### config.mk
export PLATFORM = ihp-sg13g2
export DESIGN_NAME = fg_profile_sequencer
export DESIGN_NICKNAME = d
export VERILOG_FILES = /design/src/rtl/fg_profile_sequencer_pkg.sv /design/src/rtl/fg_profile_mem.sv /design/src/rtl/fg_profile_sequencer.sv
export SDC_FILE = /design/constraint.sdc
export NUM_CORES = 1
export LEC_CHECK = 0
export ABC_AREA = 1
export BUFFER_PORTS_ARGS = -buffer_cell sg13g2_buf_4
export CORE_AREA = 20 20 316 319
export DETAILED_ROUTE_END_ITERATION = 7
export DIE_AREA = 0 0 336 339
export PLACE_DENSITY = 0.7
export RECOVER_POWER = 25
export SETUP_SLACK_MARGIN = 0.5
export SKIP_LAST_GASP = 1
export SLEW_MARGIN = 10
export SYNTH_ARGS = -nofsm -noshare
export SYNTH_HDL_FRONTEND = slang
export SYNTH_SLANG_ARGS = --single-unit
### constraint.sdc
create_clock -name clk_i -period 4.26 [get_ports clk_i]
set_clock_uncertainty 0.1 [all_clocks]
set_input_delay 0.852 -clock clk_i [delete_from_list [all_inputs] [get_ports clk_i]]
set_output_delay 0.852 -clock clk_i [all_outputs]
set_load 0.01 [all_outputs]
### src/rtl/fg_profile_sequencer_pkg.sv
// Shared types and constants for the function-generator profile sequencer
// and its profile register file.
package fg_profile_sequencer_pkg;

  typedef enum logic [1:0] {
    ST_IDLE   = 2'd0,
    ST_LOAD   = 2'd1,
    ST_SETTLE = 2'd2,
    ST_RUN    = 2'd3
  } seq_state_e;

  // Host address layout: {profile, byte}; config bytes first, dwell bytes after.
  localparam int BYTE_SEL_W       = 4;
  localparam int CONFIG_BYTE_BASE = 0;
  localparam int DWELL_BYTE_BASE  = 8;

  // Config bus field positions as decoded by the generator.
  localparam int CR_CS_BIT          = 63;
  localparam int CR_MS_BIT          = 62;
  localparam int CR_RADIX_LSB       = 60;
  localparam int CR_RADIX_W         = 2;
  localparam int CR_PRESCALER_LSB   = 48;
  localparam int CR_PRESCALER_W     = 12;
  localparam int CR_COUNTER_LSB     = 40;
  localparam int CR_COUNTER_W       = 8;
  localparam int CR_PHASE_LSB       = 32;
  localparam int CR_PHASE_W         = 8;
  localparam int CR_SLOPE_UP_LSB    = 24;
  localparam int CR_SLOPE_DN_LSB    = 16;
  localparam int CR_SLOPE_W         = 8;
  localparam int CR_AMPLITUDE_LSB   = 8;
  localparam int CR_AMPLITUDE_W     = 8;
  localparam int CR_OFFSET_LSB      = 0;
  localparam int CR_OFFSET_W        = 8;

  function automatic int bytes_for(input int bits);
    return (bits + 7) / 8;
  endfunction

endpackage

### src/rtl/fg_profile_mem.sv
// Byte-writable register file of PROFILE_COUNT profiles (config + dwell),
// read combinationally by profile index.
module fg_profile_mem
  import fg_profile_sequencer_pkg::*;
#(
  parameter int CONFIG_REG_BITWIDTH = 64,
  parameter int PROFILE_COUNT       = 4,
  parameter int DWELL_BITWIDTH      = 16,
  localparam int IDX_W              = $clog2(PROFILE_COUNT)
) (
  input  logic                           clk_i,
  input  logic                           rstn_i,
  input  logic                           wr_en_i,
  input  logic [IDX_W+BYTE_SEL_W-1:0]    wr_addr_i,
  input  logic [7:0]                     wr_data_i,
  input  logic [IDX_W-1:0]               rd_idx_i,
  output logic [CONFIG_REG_BITWIDTH-1:0] cfg_o,
  output logic [DWELL_BITWIDTH-1:0]      dwell_o
);

  localparam int CFG_BYTES   = CONFIG_REG_BITWIDTH / 8;
  localparam int DWELL_BYTES = bytes_for(DWELL_BITWIDTH);
  localparam int DWELL_PAD_W = DWELL_BYTES * 8;

  logic [PROFILE_COUNT-1:0][CONFIG_REG_BITWIDTH-1:0] cfg_mem;
  logic [PROFILE_COUNT-1:0][DWELL_PAD_W-1:0]         dwell_mem;
  logic [IDX_W-1:0]                                  wr_prof;
  logic [BYTE_SEL_W-1:0]                             wr_byte;

  assign wr_byte = wr_addr_i[BYTE_SEL_W-1:0];
  assign wr_prof = wr_addr_i[BYTE_SEL_W +: IDX_W];

  // Byte lanes outside the config and dwell windows are silently dropped.
  always_ff @(posedge clk_i or negedge rstn_i) begin
    if (!rstn_i) begin
      cfg_mem   <= '0;
      dwell_mem <= '0;
    end else if (wr_en_i) begin
      for (int b = 0; b < CFG_BYTES; b++) begin
        if (wr_byte == BYTE_SEL_W'(CONFIG_BYTE_BASE + b))
          cfg_mem[wr_prof][b*8 +: 8] <= wr_data_i;
      end
      for (int b = 0; b < DWELL_BYTES; b++) begin
        if (wr_byte == BYTE_SEL_W'(DWELL_BYTE_BASE + b))
          dwell_mem[wr_prof][b*8 +: 8] <= wr_data_i;
      end
    end
  end

  assign cfg_o   = cfg_mem[rd_idx_i];
  assign dwell_o = dwell_mem[rd_idx_i][DWELL_BITWIDTH-1:0];

endmodule

### src/rtl/fg_profile_sequencer.sv
// Plays stored generator profiles in order, each for a programmed number of
// output-valid strobes, driving a shadowed config bus and the generator enable.
module fg_profile_sequencer
  import fg_profile_sequencer_pkg::*;
#(
  parameter int CONFIG_REG_BITWIDTH = 64,
  parameter int PROFILE_COUNT       = 4,
  parameter int DWELL_BITWIDTH      = 16,
  parameter int SETTLE_CYCLES       = 3
) (
  input  logic                               clk_i,
  input  logic                               rstn_i,
  input  logic                               wr_en_i,
  input  logic [$clog2(PROFILE_COUNT)+3:0]   wr_addr_i,
  input  logic [7:0]                         wr_data_i,
  input  logic                               start_i,
  input  logic                               stop_i,
  input  logic                               loop_i,
  input  logic                               outValid_STRB_i,
  output logic [CONFIG_REG_BITWIDTH-1:0]     CR_bus_o,
  output logic                               outputEnable_o,
  output logic [$clog2(PROFILE_COUNT)-1:0]   activeProfile_o,
  output logic                               busy_o,
  output logic                               done_o
);

  localparam int IDX_W    = $clog2(PROFILE_COUNT);
  localparam int SKIP_W   = IDX_W + 1;
  localparam int SETTLE_W = (SETTLE_CYCLES > 1) ? $clog2(SETTLE_CYCLES) : 1;

  localparam logic [IDX_W-1:0]    LAST_IDX    = IDX_W'(PROFILE_COUNT - 1);
  localparam logic [SKIP_W-1:0]   SKIP_LIMIT  = SKIP_W'(PROFILE_COUNT - 1);
  localparam logic [SETTLE_W-1:0] SETTLE_LAST = SETTLE_W'(SETTLE_CYCLES - 1);

  seq_state_e                     state_q, state_d;
  logic [IDX_W-1:0]               idx_q, idx_d;
  logic [SKIP_W-1:0]              skip_q, skip_d;
  logic [SETTLE_W-1:0]            settle_q, settle_d;
  logic [DWELL_BITWIDTH-1:0]      strobe_q, strobe_d, strobe_inc;
  logic [DWELL_BITWIDTH-1:0]      dwell_q, dwell_d;
  logic [CONFIG_REG_BITWIDTH-1:0] cr_q, cr_d;
  logic [IDX_W-1:0]               act_q, act_d;
  logic                           en_q;
  logic                           done_q, done_d;
  logic [CONFIG_REG_BITWIDTH-1:0] mem_cfg;
  logic [DWELL_BITWIDTH-1:0]      mem_dwell;

  fg_profile_mem #(
    .CONFIG_REG_BITWIDTH(CONFIG_REG_BITWIDTH),
    .PROFILE_COUNT      (PROFILE_COUNT),
    .DWELL_BITWIDTH     (DWELL_BITWIDTH)
  ) u_mem (
    .clk_i    (clk_i),
    .rstn_i   (rstn_i),
    .wr_en_i  (wr_en_i),
    .wr_addr_i(wr_addr_i),
    .wr_data_i(wr_data_i),
    .rd_idx_i (idx_q),
    .cfg_o    (mem_cfg),
    .dwell_o  (mem_dwell)
  );

  assign strobe_inc = strobe_q + 1'b1;

  // Stop wins over everything and freezes the shadowed config and index.
  always_comb begin
    state_d  = state_q;
    idx_d    = idx_q;
    skip_d   = skip_q;
    settle_d = settle_q;
    strobe_d = strobe_q;
    dwell_d  = dwell_q;
    cr_d     = cr_q;
    act_d    = act_q;
    done_d   = 1'b0;
    if (stop_i) begin
      state_d = ST_IDLE;
    end else begin
      case (state_q)
        ST_IDLE: begin
          if (start_i) begin
            state_d  = ST_LOAD;
            idx_d    = '0;
            skip_d   = '0;
            strobe_d = '0;
          end
        end
        ST_LOAD: begin
          if (mem_dwell == '0) begin
            if (skip_q == SKIP_LIMIT || (idx_q == LAST_IDX && !loop_i)) begin
              state_d = ST_IDLE;
              done_d  = 1'b1;
            end else begin
              idx_d  = idx_q + 1'b1;
              skip_d = skip_q + 1'b1;
            end
          end else begin
            cr_d     = mem_cfg;
            act_d    = idx_q;
            dwell_d  = mem_dwell;
            skip_d   = '0;
            settle_d = '0;
            state_d  = (SETTLE_CYCLES == 0) ? ST_RUN : ST_SETTLE;
          end
        end
        ST_SETTLE: begin
          if (settle_q == SETTLE_LAST) state_d = ST_RUN;
          else                         settle_d = settle_q + 1'b1;
        end
        ST_RUN: begin
          if (outValid_STRB_i) begin
            if (strobe_inc == dwell_q) begin
              strobe_d = '0;
              if (idx_q != LAST_IDX || loop_i) begin
                idx_d   = idx_q + 1'b1;
                skip_d  = '0;
                state_d = ST_LOAD;
              end else begin
                state_d = ST_IDLE;
                done_d  = 1'b1;
              end
            end else begin
              strobe_d = strobe_inc;
            end
          end
        end
        default: state_d = ST_IDLE;
      endcase
    end
  end

  // Enable is registered from the next state so it rises exactly on RUN entry.
  always_ff @(posedge clk_i or negedge rstn_i) begin
    if (!rstn_i) begin
      state_q  <= ST_IDLE;
      idx_q    <= '0;
      skip_q   <= '0;
      settle_q <= '0;
      strobe_q <= '0;
      dwell_q  <= '0;
      cr_q     <= '0;
      act_q    <= '0;
      en_q     <= 1'b0;
      done_q   <= 1'b0;
    end else begin
      state_q  <= state_d;
      idx_q    <= idx_d;
      skip_q   <= skip_d;
      settle_q <= settle_d;
      strobe_q <= strobe_d;
      dwell_q  <= dwell_d;
      cr_q     <= cr_d;
      act_q    <= act_d;
      en_q     <= (state_d == ST_RUN);
      done_q   <= done_d;
    end
  end

  assign CR_bus_o        = cr_q;
  assign outputEnable_o  = en_q;
  assign activeProfile_o = act_q;
  assign busy_o          = (state_q != ST_IDLE);
  assign done_o          = done_q;

endmodule

==> run summary, run 1 <==
Status: complete, no violations
Drt total wl: 66800 um
Die W: 336 um
Seq/Total Area, Yosys: 0.606
Internal: 9.61 mW
CP arrival: 2830 ps
Metal3 usage: 0.123
Synthesized Nets: 2003
Clock network power share: 0.279
Metal2 usage: 0.180
Mapped Cells: 1982
CTS tree: built
Top Usage Layer GRT: Metal2
CP Capture Type: register
Max Fanout on Critical Path: 8
Htree depth: 3
Sequential Power Share: 0.562
Number of CTS-inserted buffers: 63
Post-synthesis simple-gate area fraction: 0.157
Max Cap Viol: 0
Diode count: 0
FF-to-FF End: CR_bus_o[9]
Critical Path RT: 4320 ps
Postcts setup bufs: 0
Vias per cell: 6.70
CTS root buf: buf_16
Compound-gate portion of the synthesized area: 0.155
Rows: 78
DRT iter0 DRCs: 831
Initial Util: 0.398
Nets: 2270
Synth unique cells: 24
Tmin final: 2770 ps
Main combinational cell family by area after synthesis: simple AND/OR/NAND/NOR gates
Vias: 15068
Power Density: 307 mW/mm^2
Final setup viols: 0
Overall routing resource usage: 0.0746
Final worst-path cycle share: 0.650
IO Count: 90
WL/cell: 29.7 um
Metal4 Use GR: 0.000479
Slew Limit Fails: 0
Switching share of power: 0.208
Placeable Area: 0.0872 mm^2
Gr ovfl total: 0
CTS max path bufs: 3
Final-report hold violation count: 0
Slew @ Worst Pin: 548 ps
WS Path Type: reg2reg
Final GP Congestion: 0.501
Finished Cell Area: 0.0395 mm^2
Pins over their fanout limit: 0
Mux contribution to synthesized area: 0.0335
R2r startpoint: idx_q[0]
Reg2Reg Depth: 13
Clk slew on worst S/H paths: 20 ps
Number of global-route vias before repair: 15379
Clock Sinks: 429
First-pass GRT wire length: 104000 um
DP HPWL: 49900 um
Unrepaired setup endpoints after global routing: false
First-pass detailed-route iteration total: 5
Initial antenna violation count: 0
Antenna-violating nets left: 0
Syn_area_per_cell: 17.5 um^2
Total Neg Setup Slack: 0 ps
CP startpoint kind: register
Worst vdd ir: 5030 uV
Yosys warnings: 1
Total die area: 0.114 mm^2
TAP cells: 0
Clk Latency, worst-skew pair: 280 ps
Gate power share: 0.159
Hold Path Depth: 2
FF-to-FF setup slack: 1490 ps
Die Ht: 339 um
Min-delay worst type: reg2reg
Relative slew slack: 0.782
CTS hold repair buffers: 0
Share of layout cells above drive strength 1: 0.0427
DRC violations left: 0
Critical Path Source: idx_q[0]
# resized after CTS: 0
Synthesized area: 0.0347 mm^2
Largest net degree at the start of global routing: 9
Leak: 3220 nW
Fmax: 361 MHz
XOR/XNOR Fraction of Synth Area: 0.00419
Crit path to: CR_bus_o[9]
Port Buffers: 89
Layout Area Growth over Synthesis: 13.9%
Number of synthesized register bits: 429
Placed instance area: 0.0367 mm^2
P_sw: 2.52 mW
[how the worst min path moves through the flow]
stage / start / end / slack, ps
after global placement: u_mem.cfg_mem[32] / u_mem.cfg_mem[32] / 180
after floorplan: u_mem.cfg_mem[0] / u_mem.cfg_mem[0] / 170
after CTS: u_mem.cfg_mem[62] / u_mem.cfg_mem[62] / 190
final: u_mem.cfg_mem[48] / u_mem.cfg_mem[48] / 190
after global routing: u_mem.cfg_mem[31] / u_mem.cfg_mem[31] / 190
after detailed placement: u_mem.cfg_mem[88] / u_mem.cfg_mem[88] / 180
[power groups by stage]
stage / Sequential (mW) / Combinational, mW / Clock (mW)
6_report: 6.82 / 1.93 / 3.38
5_1_grt: 6.89 / 2.15 / 3.53
4_1_cts: 6.85 / 2.04 / 3.39
3_5_place_dp: 6.89 / 2.02 / 0
3_3_place_gp: 6.88 / 1.98 / 0
2_1_floorplan: 6.84 / 1.12 / 0
[cells in the final DEF, fill, tap and decap left out, drive strengths merged]
master / n
a221oi: 16
dlygate4sd2: 39
a21oi: 21
o21ai: 468
or3: 1
nor2: 79
nand2: 428
nand3: 56
a22oi: 64
xnor2: 5
nand2b: 77
dfrbpq: 429
inv: 51
mux2: 64
nor3: 34
or4: 1
nor2b: 9
xor2: 5
buf: 393
nand4: 9
and2: 1
[through the flow]
step / hold slack (ps) / std cells / util / setup slack [ps] / power, mW
after global placement: 175 / 2184 / 0.421 / 1630 / 8.86
after floorplan: 166 / 1982 / - / 2220 / 7.96
after global routing: 195 / 2250 / 0.453 / 1210 / 12.6
after detailed placement: 179 / 2184 / 0.421 / 1500 / 8.91
final: 185 / 2250 / 0.453 / 1490 / 12.1
after CTS: 187 / 2250 / 0.455 / 1480 / 12.3
[sequential cells by signal, summed over array words and instances (netlist names)]
name / cells
strobe_q: 16
state_q: 2
settle_q: 2
outputEnable_o: 1
done_o: 1
skip_q: 3
idx_q: 2
CR_bus_o: 64
activeProfile_o: 2
u_mem.dwell_mem: 64
u_mem.cfg_mem: 256
dwell_q: 16
[cell type report]
cell class,instances,area [um^2]
fill,5015,47700
inverter,51,278
sequential,429,21000
timing repair buffer,366,3110
multi-input combinational,1338,12100
clock buffer,66,2970
[cell usage after synthesis]
master / count / area (um^2)
xnor2_1: 5 / 72.6
nand2_2: 2 / 21.8
nand2_1: 426 / 3090
nand4_1: 9 / 98.0
a22oi_1: 64 / 694
or3_1: 1 / 12.7
nor2_1: 79 / 573
nor2b_1: 9 / 81.6
nand2b_1: 77 / 699
nand3_1: 56 / 508
xor2_1: 5 / 72.6
nor3_2: 3 / 49.0
buf_8: 3 / 70.8
inv_1: 51 / 278
nor3_1: 31 / 281
a221oi_1: 16 / 232
buf_1: 159 / 1150
and2_1: 1 / 9.07
a21oi_1: 21 / 191
mux2_1: 64 / 1160
o21ai_1: 468 / 4250
buf_4: 2 / 29.0
dfrbpq_1: 429 / 21000
or4_1: 1 / 14.5
[layer usage]
| layer | vias to the layer above | routed length [um] |
|---|---|---|
| Metal1 | 7603 | - |
| Metal5 | - | 49 |
| Metal4 | 3 | 1760 |
| Metal2 | 7199 | 34900 |
| Metal3 | 263 | 30000 |
[worst max-delay path, stage by stage (launching register included)]
cell and delay, ps:
dfrbpq_1 220, inv_1 160, buf_1 190, buf_1 230, nor2_1 80, nor3_1 110
a221oi_1 110, nand4_1 100, or4_1 120, nand2_1 70, nor2_1 380, buf_1 330
buf_1 250, mux2_1 200
[logic make-up (layout without fill, tap and decap cells)]
kind of cell	after synthesis	count (layout)
xor+xnor	10	10
flops	429	429
compound gates	569	569
buf+inv	215	483
simple gates	695	695
mux	64	64
No activity file was read; power rests on OpenSTA's default activity.
==> run 2: changes to the inputs <==
--- a/config.mk
+++ b/config.mk
@@ -5,11 +5,11 @@
 export SDC_FILE = /design/constraint.sdc
 export NUM_CORES = 1
 export LEC_CHECK = 0
-export ABC_AREA = 1
+export ABC_AREA = 0
 export BUFFER_PORTS_ARGS = -buffer_cell sg13g2_buf_4
-export CORE_AREA = 20 20 316 319
+export CORE_AREA = 20 20 322 325
 export DETAILED_ROUTE_END_ITERATION = 7
-export DIE_AREA = 0 0 336 339
+export DIE_AREA = 0 0 342 345
 export PLACE_DENSITY = 0.7
 export RECOVER_POWER = 25
 export SETUP_SLACK_MARGIN = 0.5
==> constraint.sdc (replaced) <==
create_clock -name clk_i -period 2.63 [get_ports clk_i]
set_clock_uncertainty 0.1 [all_clocks]
set_input_delay 0.526 -clock clk_i [delete_from_list [all_inputs] [get_ports clk_i]]
set_output_delay 0.526 -clock clk_i [all_outputs]
set_load 0.01 [all_outputs]
==> run summary, run 2 <==
Drt total wl: 63300 um (-5.2%)
Clock Sinks: 429 (unchanged)
Final core utilization: 0.452 (-0.000633)
Number of global-route vias before repair: 12888 (-16%)
Tmin final: 2050 ps (-725 ps)
Final worst-path cycle share: 0.778 (+0.128)
Gate power share: 0.167 (+0.008)
HP Start: skip_q[2]
Top-count cell post-synth: dfrbpq_1
Critical Path RT: 2670 ps (-1650 ps)
Port Buffers: 89 (unchanged)
CTS hold repair buffers: 0 (unchanged)
Seq/Total Area, Yosys: 0.580 (-0.0265)
Diode count: 0 (unchanged)
Post-synth top area share: 0.580 (-0.0265)
Compound-gate portion of the synthesized area: 0.0133 (-0.141)
Number of CTS-inserted buffers: 63 (unchanged)
Clk slew on worst S/H paths: 30 ps (about the same)
Slew Limit Fails: 0 (unchanged)
Power Density: 473 mW/mm^2 (+54%)
Mapped Cells: 1412 (-29%)
CP arrival: 2090 ps (-740 ps)
Antenna-violating nets left: 0 (unchanged)
IO Count: 90 (unchanged)
FF-to-FF setup slack: 580 ps (-910 ps)
Yosys warnings: 1 (unchanged)
Nets: 1675 (-26%)
Final GP Congestion: 0.493 (-1.7%)
Rows: 79 (+1.3%)
Leading area contributor after synthesis: dfrbpq_1
Number of synthesized register bits: 429 (unchanged)
DP HPWL: 47600 um (-4.7%)
Initial antenna violation count: 0 (unchanged)
CTS tree: built
Synth area leaders: dfrbpq_1, mux2_1, mux4_1
Unrepaired setup endpoints after global routing: true
Synthesized area: 0.0362 mm^2 (+4.6%)
Syn_area_per_cell: 25.7 um^2 (+47%)
Synthesized Nets: 1433 (-28%)
Htree depth: 3 (unchanged)
Post-synthesis simple-gate area fraction: 0.0621 (-0.0949)
Vias per cell: 7.13 (+6.5%)
CTS max path bufs: 3 (unchanged)
Clk Latency, worst-skew pair: 280 ps (about the same)
Die Ht: 345 um (+1.8%)
Sequential Power Share: 0.548 (-0.014)
Synth unique cells: 33 (+38%)
P_sw: 3.44 mW (+36%)
DRT iter0 DRCs: 506 (-39%)
Leak: 3390 nW (+5.3%)
First-pass detailed-route iteration total: 5 (unchanged)
WS Path Type: reg2reg
Final-report hold violation count: 0 (unchanged)
Placeable Area: 0.0900 mm^2 (+3.3%)
Switching share of power: 0.179 (-0.0295)
Die W: 342 um (+1.8%)
Clock network power share: 0.285 (+0.006)
WL/cell: 38.3 um (+29%)
Most frequent cells in the layout: dfrbpq_1, mux2_1, buf_1
Initial Util: 0.403 (+0.00500)
Main combinational cell family by area after synthesis: multiplexers
Share of layout cells above drive strength 1: 0.113 (+0.0703)
Max Cap Viol: 0 (unchanged)
Total die area: 0.118 mm^2 (+3.6%)
Pins over their fanout limit: 0 (unchanged)
XOR/XNOR Fraction of Synth Area: 0.00521 (+0.00102)
Gr ovfl total: 0 (unchanged)
Layout Area Growth over Synthesis: 12.4%
Fmax: 489 MHz (+35%)
Largest Register: u_mem.cfg_mem
Max Fanout on Critical Path: 8 (unchanged)
DRC violations left: 0 (unchanged)
Synth Flop Type: dfrbpq_1
TAP cells: 0 (unchanged)
R2r startpoint: idx_q[0]
Final setup viols: 0 (unchanged)
Min-delay worst type: reg2reg
Vias: 11803 (-22%)
Hold worst-path end: skip_q[2]
CTS root buf: buf_16
Mux contribution to synthesized area: 0.288 (+0.254)
FF-to-FF End: outputEnable_o
Slew @ Worst Pin: 580 ps (+32.5 ps)
CP startpoint kind: register
Most common library cell in the layout ignoring fill and taps: dfrbpq_1
Relative slew slack: 0.769 (-0.0129)
Fill count: 4874 (-2.8%)
Hold Path Depth: 2 (unchanged)
Worst vdd ir: 7340 uV (+46%)
Overall routing resource usage: 0.0696 (-0.00499)
Internal: 15.8 mW (+65%)
Max reg flops: 256 (unchanged)
Status: complete, no violations
Largest net degree at the start of global routing: 9 (unchanged)
CP Capture Type: register
First-pass GRT wire length: 96700 um (-6.9%)
Reg2Reg Depth: 10 (-3)
Total Neg Setup Slack: 0 ps (unchanged)
Commonest cells post-synth: dfrbpq_1, mux2_1, buf_1
## run 2: changes by cell type in the layout (fill, tap and decap cells not counted), sizes merged, moves of 13 or more
cell         delta
nand2         -381
nand3          -14
nor4           +13
mux2          +343
buf            +19
inv            -34
nor3           -14
a22oi          -59
nand4          +17
o21ai         -454
nand2b         -67
mux4           +80
nor2           -24
dlygate4sd2    -39
## run 2: worst max-delay path, cell delays in order (launching register included)
cell and delay (ps):
dfrbpq_2 260, buf_2 170, mux4_1 260, nor4_1 170, nand4_1 140, buf_2 110, buf_1 90, o21ai_1 200
nand2_1 100, a21o_1 130, a221oi_1 150
## run 2: area by class of cell
cell class,count,area (um^2),share of cell area
Inverter,17,92.5,0.00227
Sequential cell,429,21000,0.516
Timing Repair Buffer,346,3260,0.0800
Multi-Input combinational cell,797,13400,0.328
Clock buffer,66,2970,0.0730
## run 2: cells by family after synthesis
family,Yosys count
AOI/OAI and AO/OA,46
xor gates and xnor gates,13
buffers and inverters,186
DFF,429
muxes,487
and+or+nand+nor,251
## run 2: routing by layer
metal   global-route usage  wire length (um)  up-vias
Metal5                   0                 0        -
Metal4             0.00297              1370        0
Metal3               0.113             28500      171
Metal2               0.168             33400     5644
Metal1                   -                 -     5988
## run 2: through the flow
step	hold slack [ps]	cell area, um^2	instances	total power [mW]	setup WS (ps)
after floorplan	147	36200	1412	12.9	865
after global placement	161	37500	1568	13.8	388
after detailed placement	163	37500	1568	13.8	283
after CTS	169	40600	1640	19.3	501
after global routing	178	40700	1655	19.8	458
final	166	40700	1655	19.2	584
## run 2: worst max-delay path by stage
stage	from	to	slack [ps]	cells past startpoint
5_1_grt	strobe_q[2]	skip_q[1]	460	11
4_1_cts	strobe_q[2]	skip_q[1]	500	10
2_1_floorplan	strobe_q[7]	idx_q[1]	860	10
3_5_place_dp	strobe_q[1]	strobe_q[6]	280	10
6_report	idx_q[0]	outputEnable_o	580	10
3_3_place_gp	idx_q[0]	CR_bus_o[3]	390	6
## run 2: what timing repair did
item                       CTS  global route
gates resized for setup     10            17
cloned                       0             0
setup endpoints to repair   72            91
setup buffers                6            15
pin swaps                    5            11
hold endpoints to repair     0             0
## run 2: power groups by stage
stage	sequential, mW	combinational, mW	clock [mW]
finish	10.6	3.21	5.48
global placement	10.6	3.15	0
global route	10.6	3.43	5.74
CTS	10.6	3.22	5.52
detailed placement	10.6	3.20	0
floorplan	10.5	2.42	0
==> run 3: changes to the inputs <==
--- a/config.mk
+++ b/config.mk
@@ -5,11 +5,11 @@
 export SDC_FILE = /design/constraint.sdc
 export NUM_CORES = 1
 export LEC_CHECK = 0
-export ABC_AREA = 0
+export ABC_AREA = 1
 export BUFFER_PORTS_ARGS = -buffer_cell sg13g2_buf_4
-export CORE_AREA = 20 20 322 325
+export CORE_AREA = 20 20 316 319
 export DETAILED_ROUTE_END_ITERATION = 7
-export DIE_AREA = 0 0 342 345
+export DIE_AREA = 0 0 336 339
 export PLACE_DENSITY = 0.7
 export RECOVER_POWER = 25
 export SETUP_SLACK_MARGIN = 0.5
==> constraint.sdc (replaced) <==
create_clock -name clk_i -period 1.9 [get_ports clk_i]
set_clock_uncertainty 0.1 [all_clocks]
set_input_delay 0.38 -clock clk_i [delete_from_list [all_inputs] [get_ports clk_i]]
set_output_delay 0.38 -clock clk_i [all_outputs]
set_load 0.01 [all_outputs]
==> run summary, run 3 (synthesized netlist as in run 1, its figures left out) <==
Status: finished, violations left
Failing checks: setup timing
Pins over their fanout limit: 0 (unchanged)
WL/cell: 29.1 um (-24%)
Largest Register: u_mem.cfg_mem
Largest net degree at the start of global routing: 9 (unchanged)
Crit-path max cell delay: 200 ps (-60 ps)
DP HPWL: 52800 um (+11%)
Slew Limit Fails: 0 (unchanged)
Fmax: 453 MHz (-7.4%)
Overall routing resource usage: 0.0808 (+0.0113)
Antenna-violating nets left: 0 (unchanged)
FF-to-FF End: strobe_q[5]
Placeable Area: 0.0872 mm^2 (-3.2%)
Die Ht: 339 um (-1.7%)
Min-delay worst type: in2reg
Total die area: 0.114 mm^2 (-3.5%)
Final worst-path cycle share: 1.16 (+0.385)
Final Worst Setup Slack: -309 ps (-893 ps)
Gr ovfl total: 0 (unchanged)
Critical Path, Cell by Cell: buf_2 -> nand2_2 -> nor2_2 -> nand3_1 -> xnor2_1 -> buf_1 -> buf_1 -> buf_1 -> buf_1 -> buf_1 -> buf_1 -> buf_1 -> buf_2 -> buf_1 -> buf_1 -> buf_1 -> buf_1 -> buf_1 -> buf_1 -> buf_1 -> buf_1 -> nand2_1 -> o21ai_1
R2r startpoint: strobe_q[0]
Relative slew slack: 0.868 (+0.0998)
CP max stage cell: dfrbpq_2
Most frequent cells in the layout: o21ai_1, dfrbpq_1, buf_1
Vias: 16197 (+37%)
Diode count: 0 (unchanged)
Hold worst-path end: done_o
CTS root buf: buf_16
First-pass GRT wire length: 112000 um (+16%)
Max Cap Viol: 0 (unchanged)
Final GP Congestion: 0.500 (+1.4%)
Htree depth: 3 (unchanged)
CP Capture Type: register
Hold Slack: 170 ps (+4.09 ps)
Clock Sinks: 429 (unchanged)
Clk Latency, worst-skew pair: 280 ps (about the same)
DRC violations left: 0 (unchanged)
Most common library cell in the layout ignoring fill and taps: o21ai_1
Initial Util: 0.398 (-0.00500)
Slew @ Worst Pin: 330 ps (-250 ps)
TAP cells: 0 (unchanged)
Share of layout cells above drive strength 1: 0.135 (+0.0219)
Final-report hold violation count: 0 (unchanged)
HP Start: stop_i
CTS hold repair buffers: 0 (unchanged)
Top delay family on crit path: buffers and inverters
Max Fanout on Critical Path: 4 (-4)
Rows: 78 (-1.3%)
Power Density: 661 mW/mm^2 (+40%)
Vias per cell: 6.50 (-8.8%)
DRT iter0 DRCs: 936 (+85%)
Max reg flops: 256 (unchanged)
Port Buffers: 89 (unchanged)
Critical Path RT: 1960 ps (-710 ps)
Unrepaired setup endpoints after global routing: true
Worst vdd ir: 9870 uV (+34%)
Drt total wl: 72600 um (+15%)
IO Count: 90 (unchanged)
CP arrival: 2270 ps (+180 ps)
Initial antenna violation count: 0 (unchanged)
CTS tree: built
Hold Path Depth: 2 (unchanged)
Layout Area Growth over Synthesis: 23.8%
Tmin final: 2210 ps (+163 ps)
Number of CTS-inserted buffers: 63 (unchanged)
Number of global-route vias before repair: 16262 (+26%)
Reg2Reg Depth: 23 (+13)
Die W: 336 um (-1.8%)
Buf/Inv on CP: 17 (+14)
Clk slew on worst S/H paths: 30 ps (about the same)
First-pass detailed-route iteration total: 4 (-1)
Cell repeated most along the worst path: buf_1
Leak: 3090 nW (-8.9%)
CTS max path bufs: 3 (unchanged)
Nets: 2510 (+50%)
WS Path Type: reg2reg
Final setup viols: 102 (+102)
CP startpoint kind: register
Total Neg Setup Slack: -8870 ps (-8870 ps)
FF-to-FF setup slack: -310 ps (-890 ps)
[run 3: cell types whose count changed in the layout (fill, tap and decap cells not counted), moves of 30 or more]
cell	change
inv_1	+31
mux2_1	-341
o21ai_1	+454
nand2b_1	+67
a22oi_1	+59
buf_2	+30
buf_1	+179
nand2_1	+357
mux4_1	-80
[run 3: where the power goes]
group,total [mW],switching (mW),internal (mW)
Clock,7.63,2.62,5.01
Combinational,5.38,2.72,2.66
Sequential,15.4,0.709,14.7
[run 3: timing repair]
action | 4_1_cts | 5_1_grt
setup buffers | 88 | 24
gates resized for setup | 86 | 47
endpoints found under the setup margin | 125 | 174
pin swaps | 37 | 32
[run 3: metrics by stage]
| step | area, um^2 | utilization | power [mW] | worst slack (ps) | cells |
|---|---|---|---|---|---|
| 6_report | 42900 | 0.492 | 28.4 | -309 | 2490 |
| 3_5_place_dp | 38200 | 0.438 | 20.3 | -252 | 2312 |
| 3_3_place_gp | 38200 | 0.438 | 20.1 | -136 | 2312 |
| 5_1_grt | 42900 | 0.492 | 29.4 | -517 | 2490 |
| 4_1_cts | 42500 | 0.487 | 28.2 | -172 | 2466 |
| 2_1_floorplan | 35100 | - | 18.0 | -137 | 1982 |
[run 3: layer usage]
layer   up-vias  GRT usage  routed length [um]
Metal4        0    0.00155                2450
Metal2     7691      0.197               38000
Metal1     8114          -                   -
Metal3      392      0.131               32200
Metal5        -          0                   0
[run 3: worst max-delay path by stage]
stage,start,to,slack [ps],cells past startpoint
floorplan,strobe_q[0],idx_q[0],-140,14
global placement,strobe_q[0],skip_q[2],-140,16
detailed placement,strobe_q[0],skip_q[0],-250,14
CTS,strobe_q[0],strobe_q[1],-170,15
global route,strobe_q[0],strobe_q[5],-520,23
finish,strobe_q[0],strobe_q[5],-310,23
[run 3: layout make-up]
cell class | instances | area (um^2)
Inverter | 51 | 298
Fill cell | 4792 | 44300
Multi-Input combinational cell | 1338 | 12400
Sequential cell | 429 | 21000
Clock buffer | 66 | 2970
Timing Repair Buffer | 606 | 6220
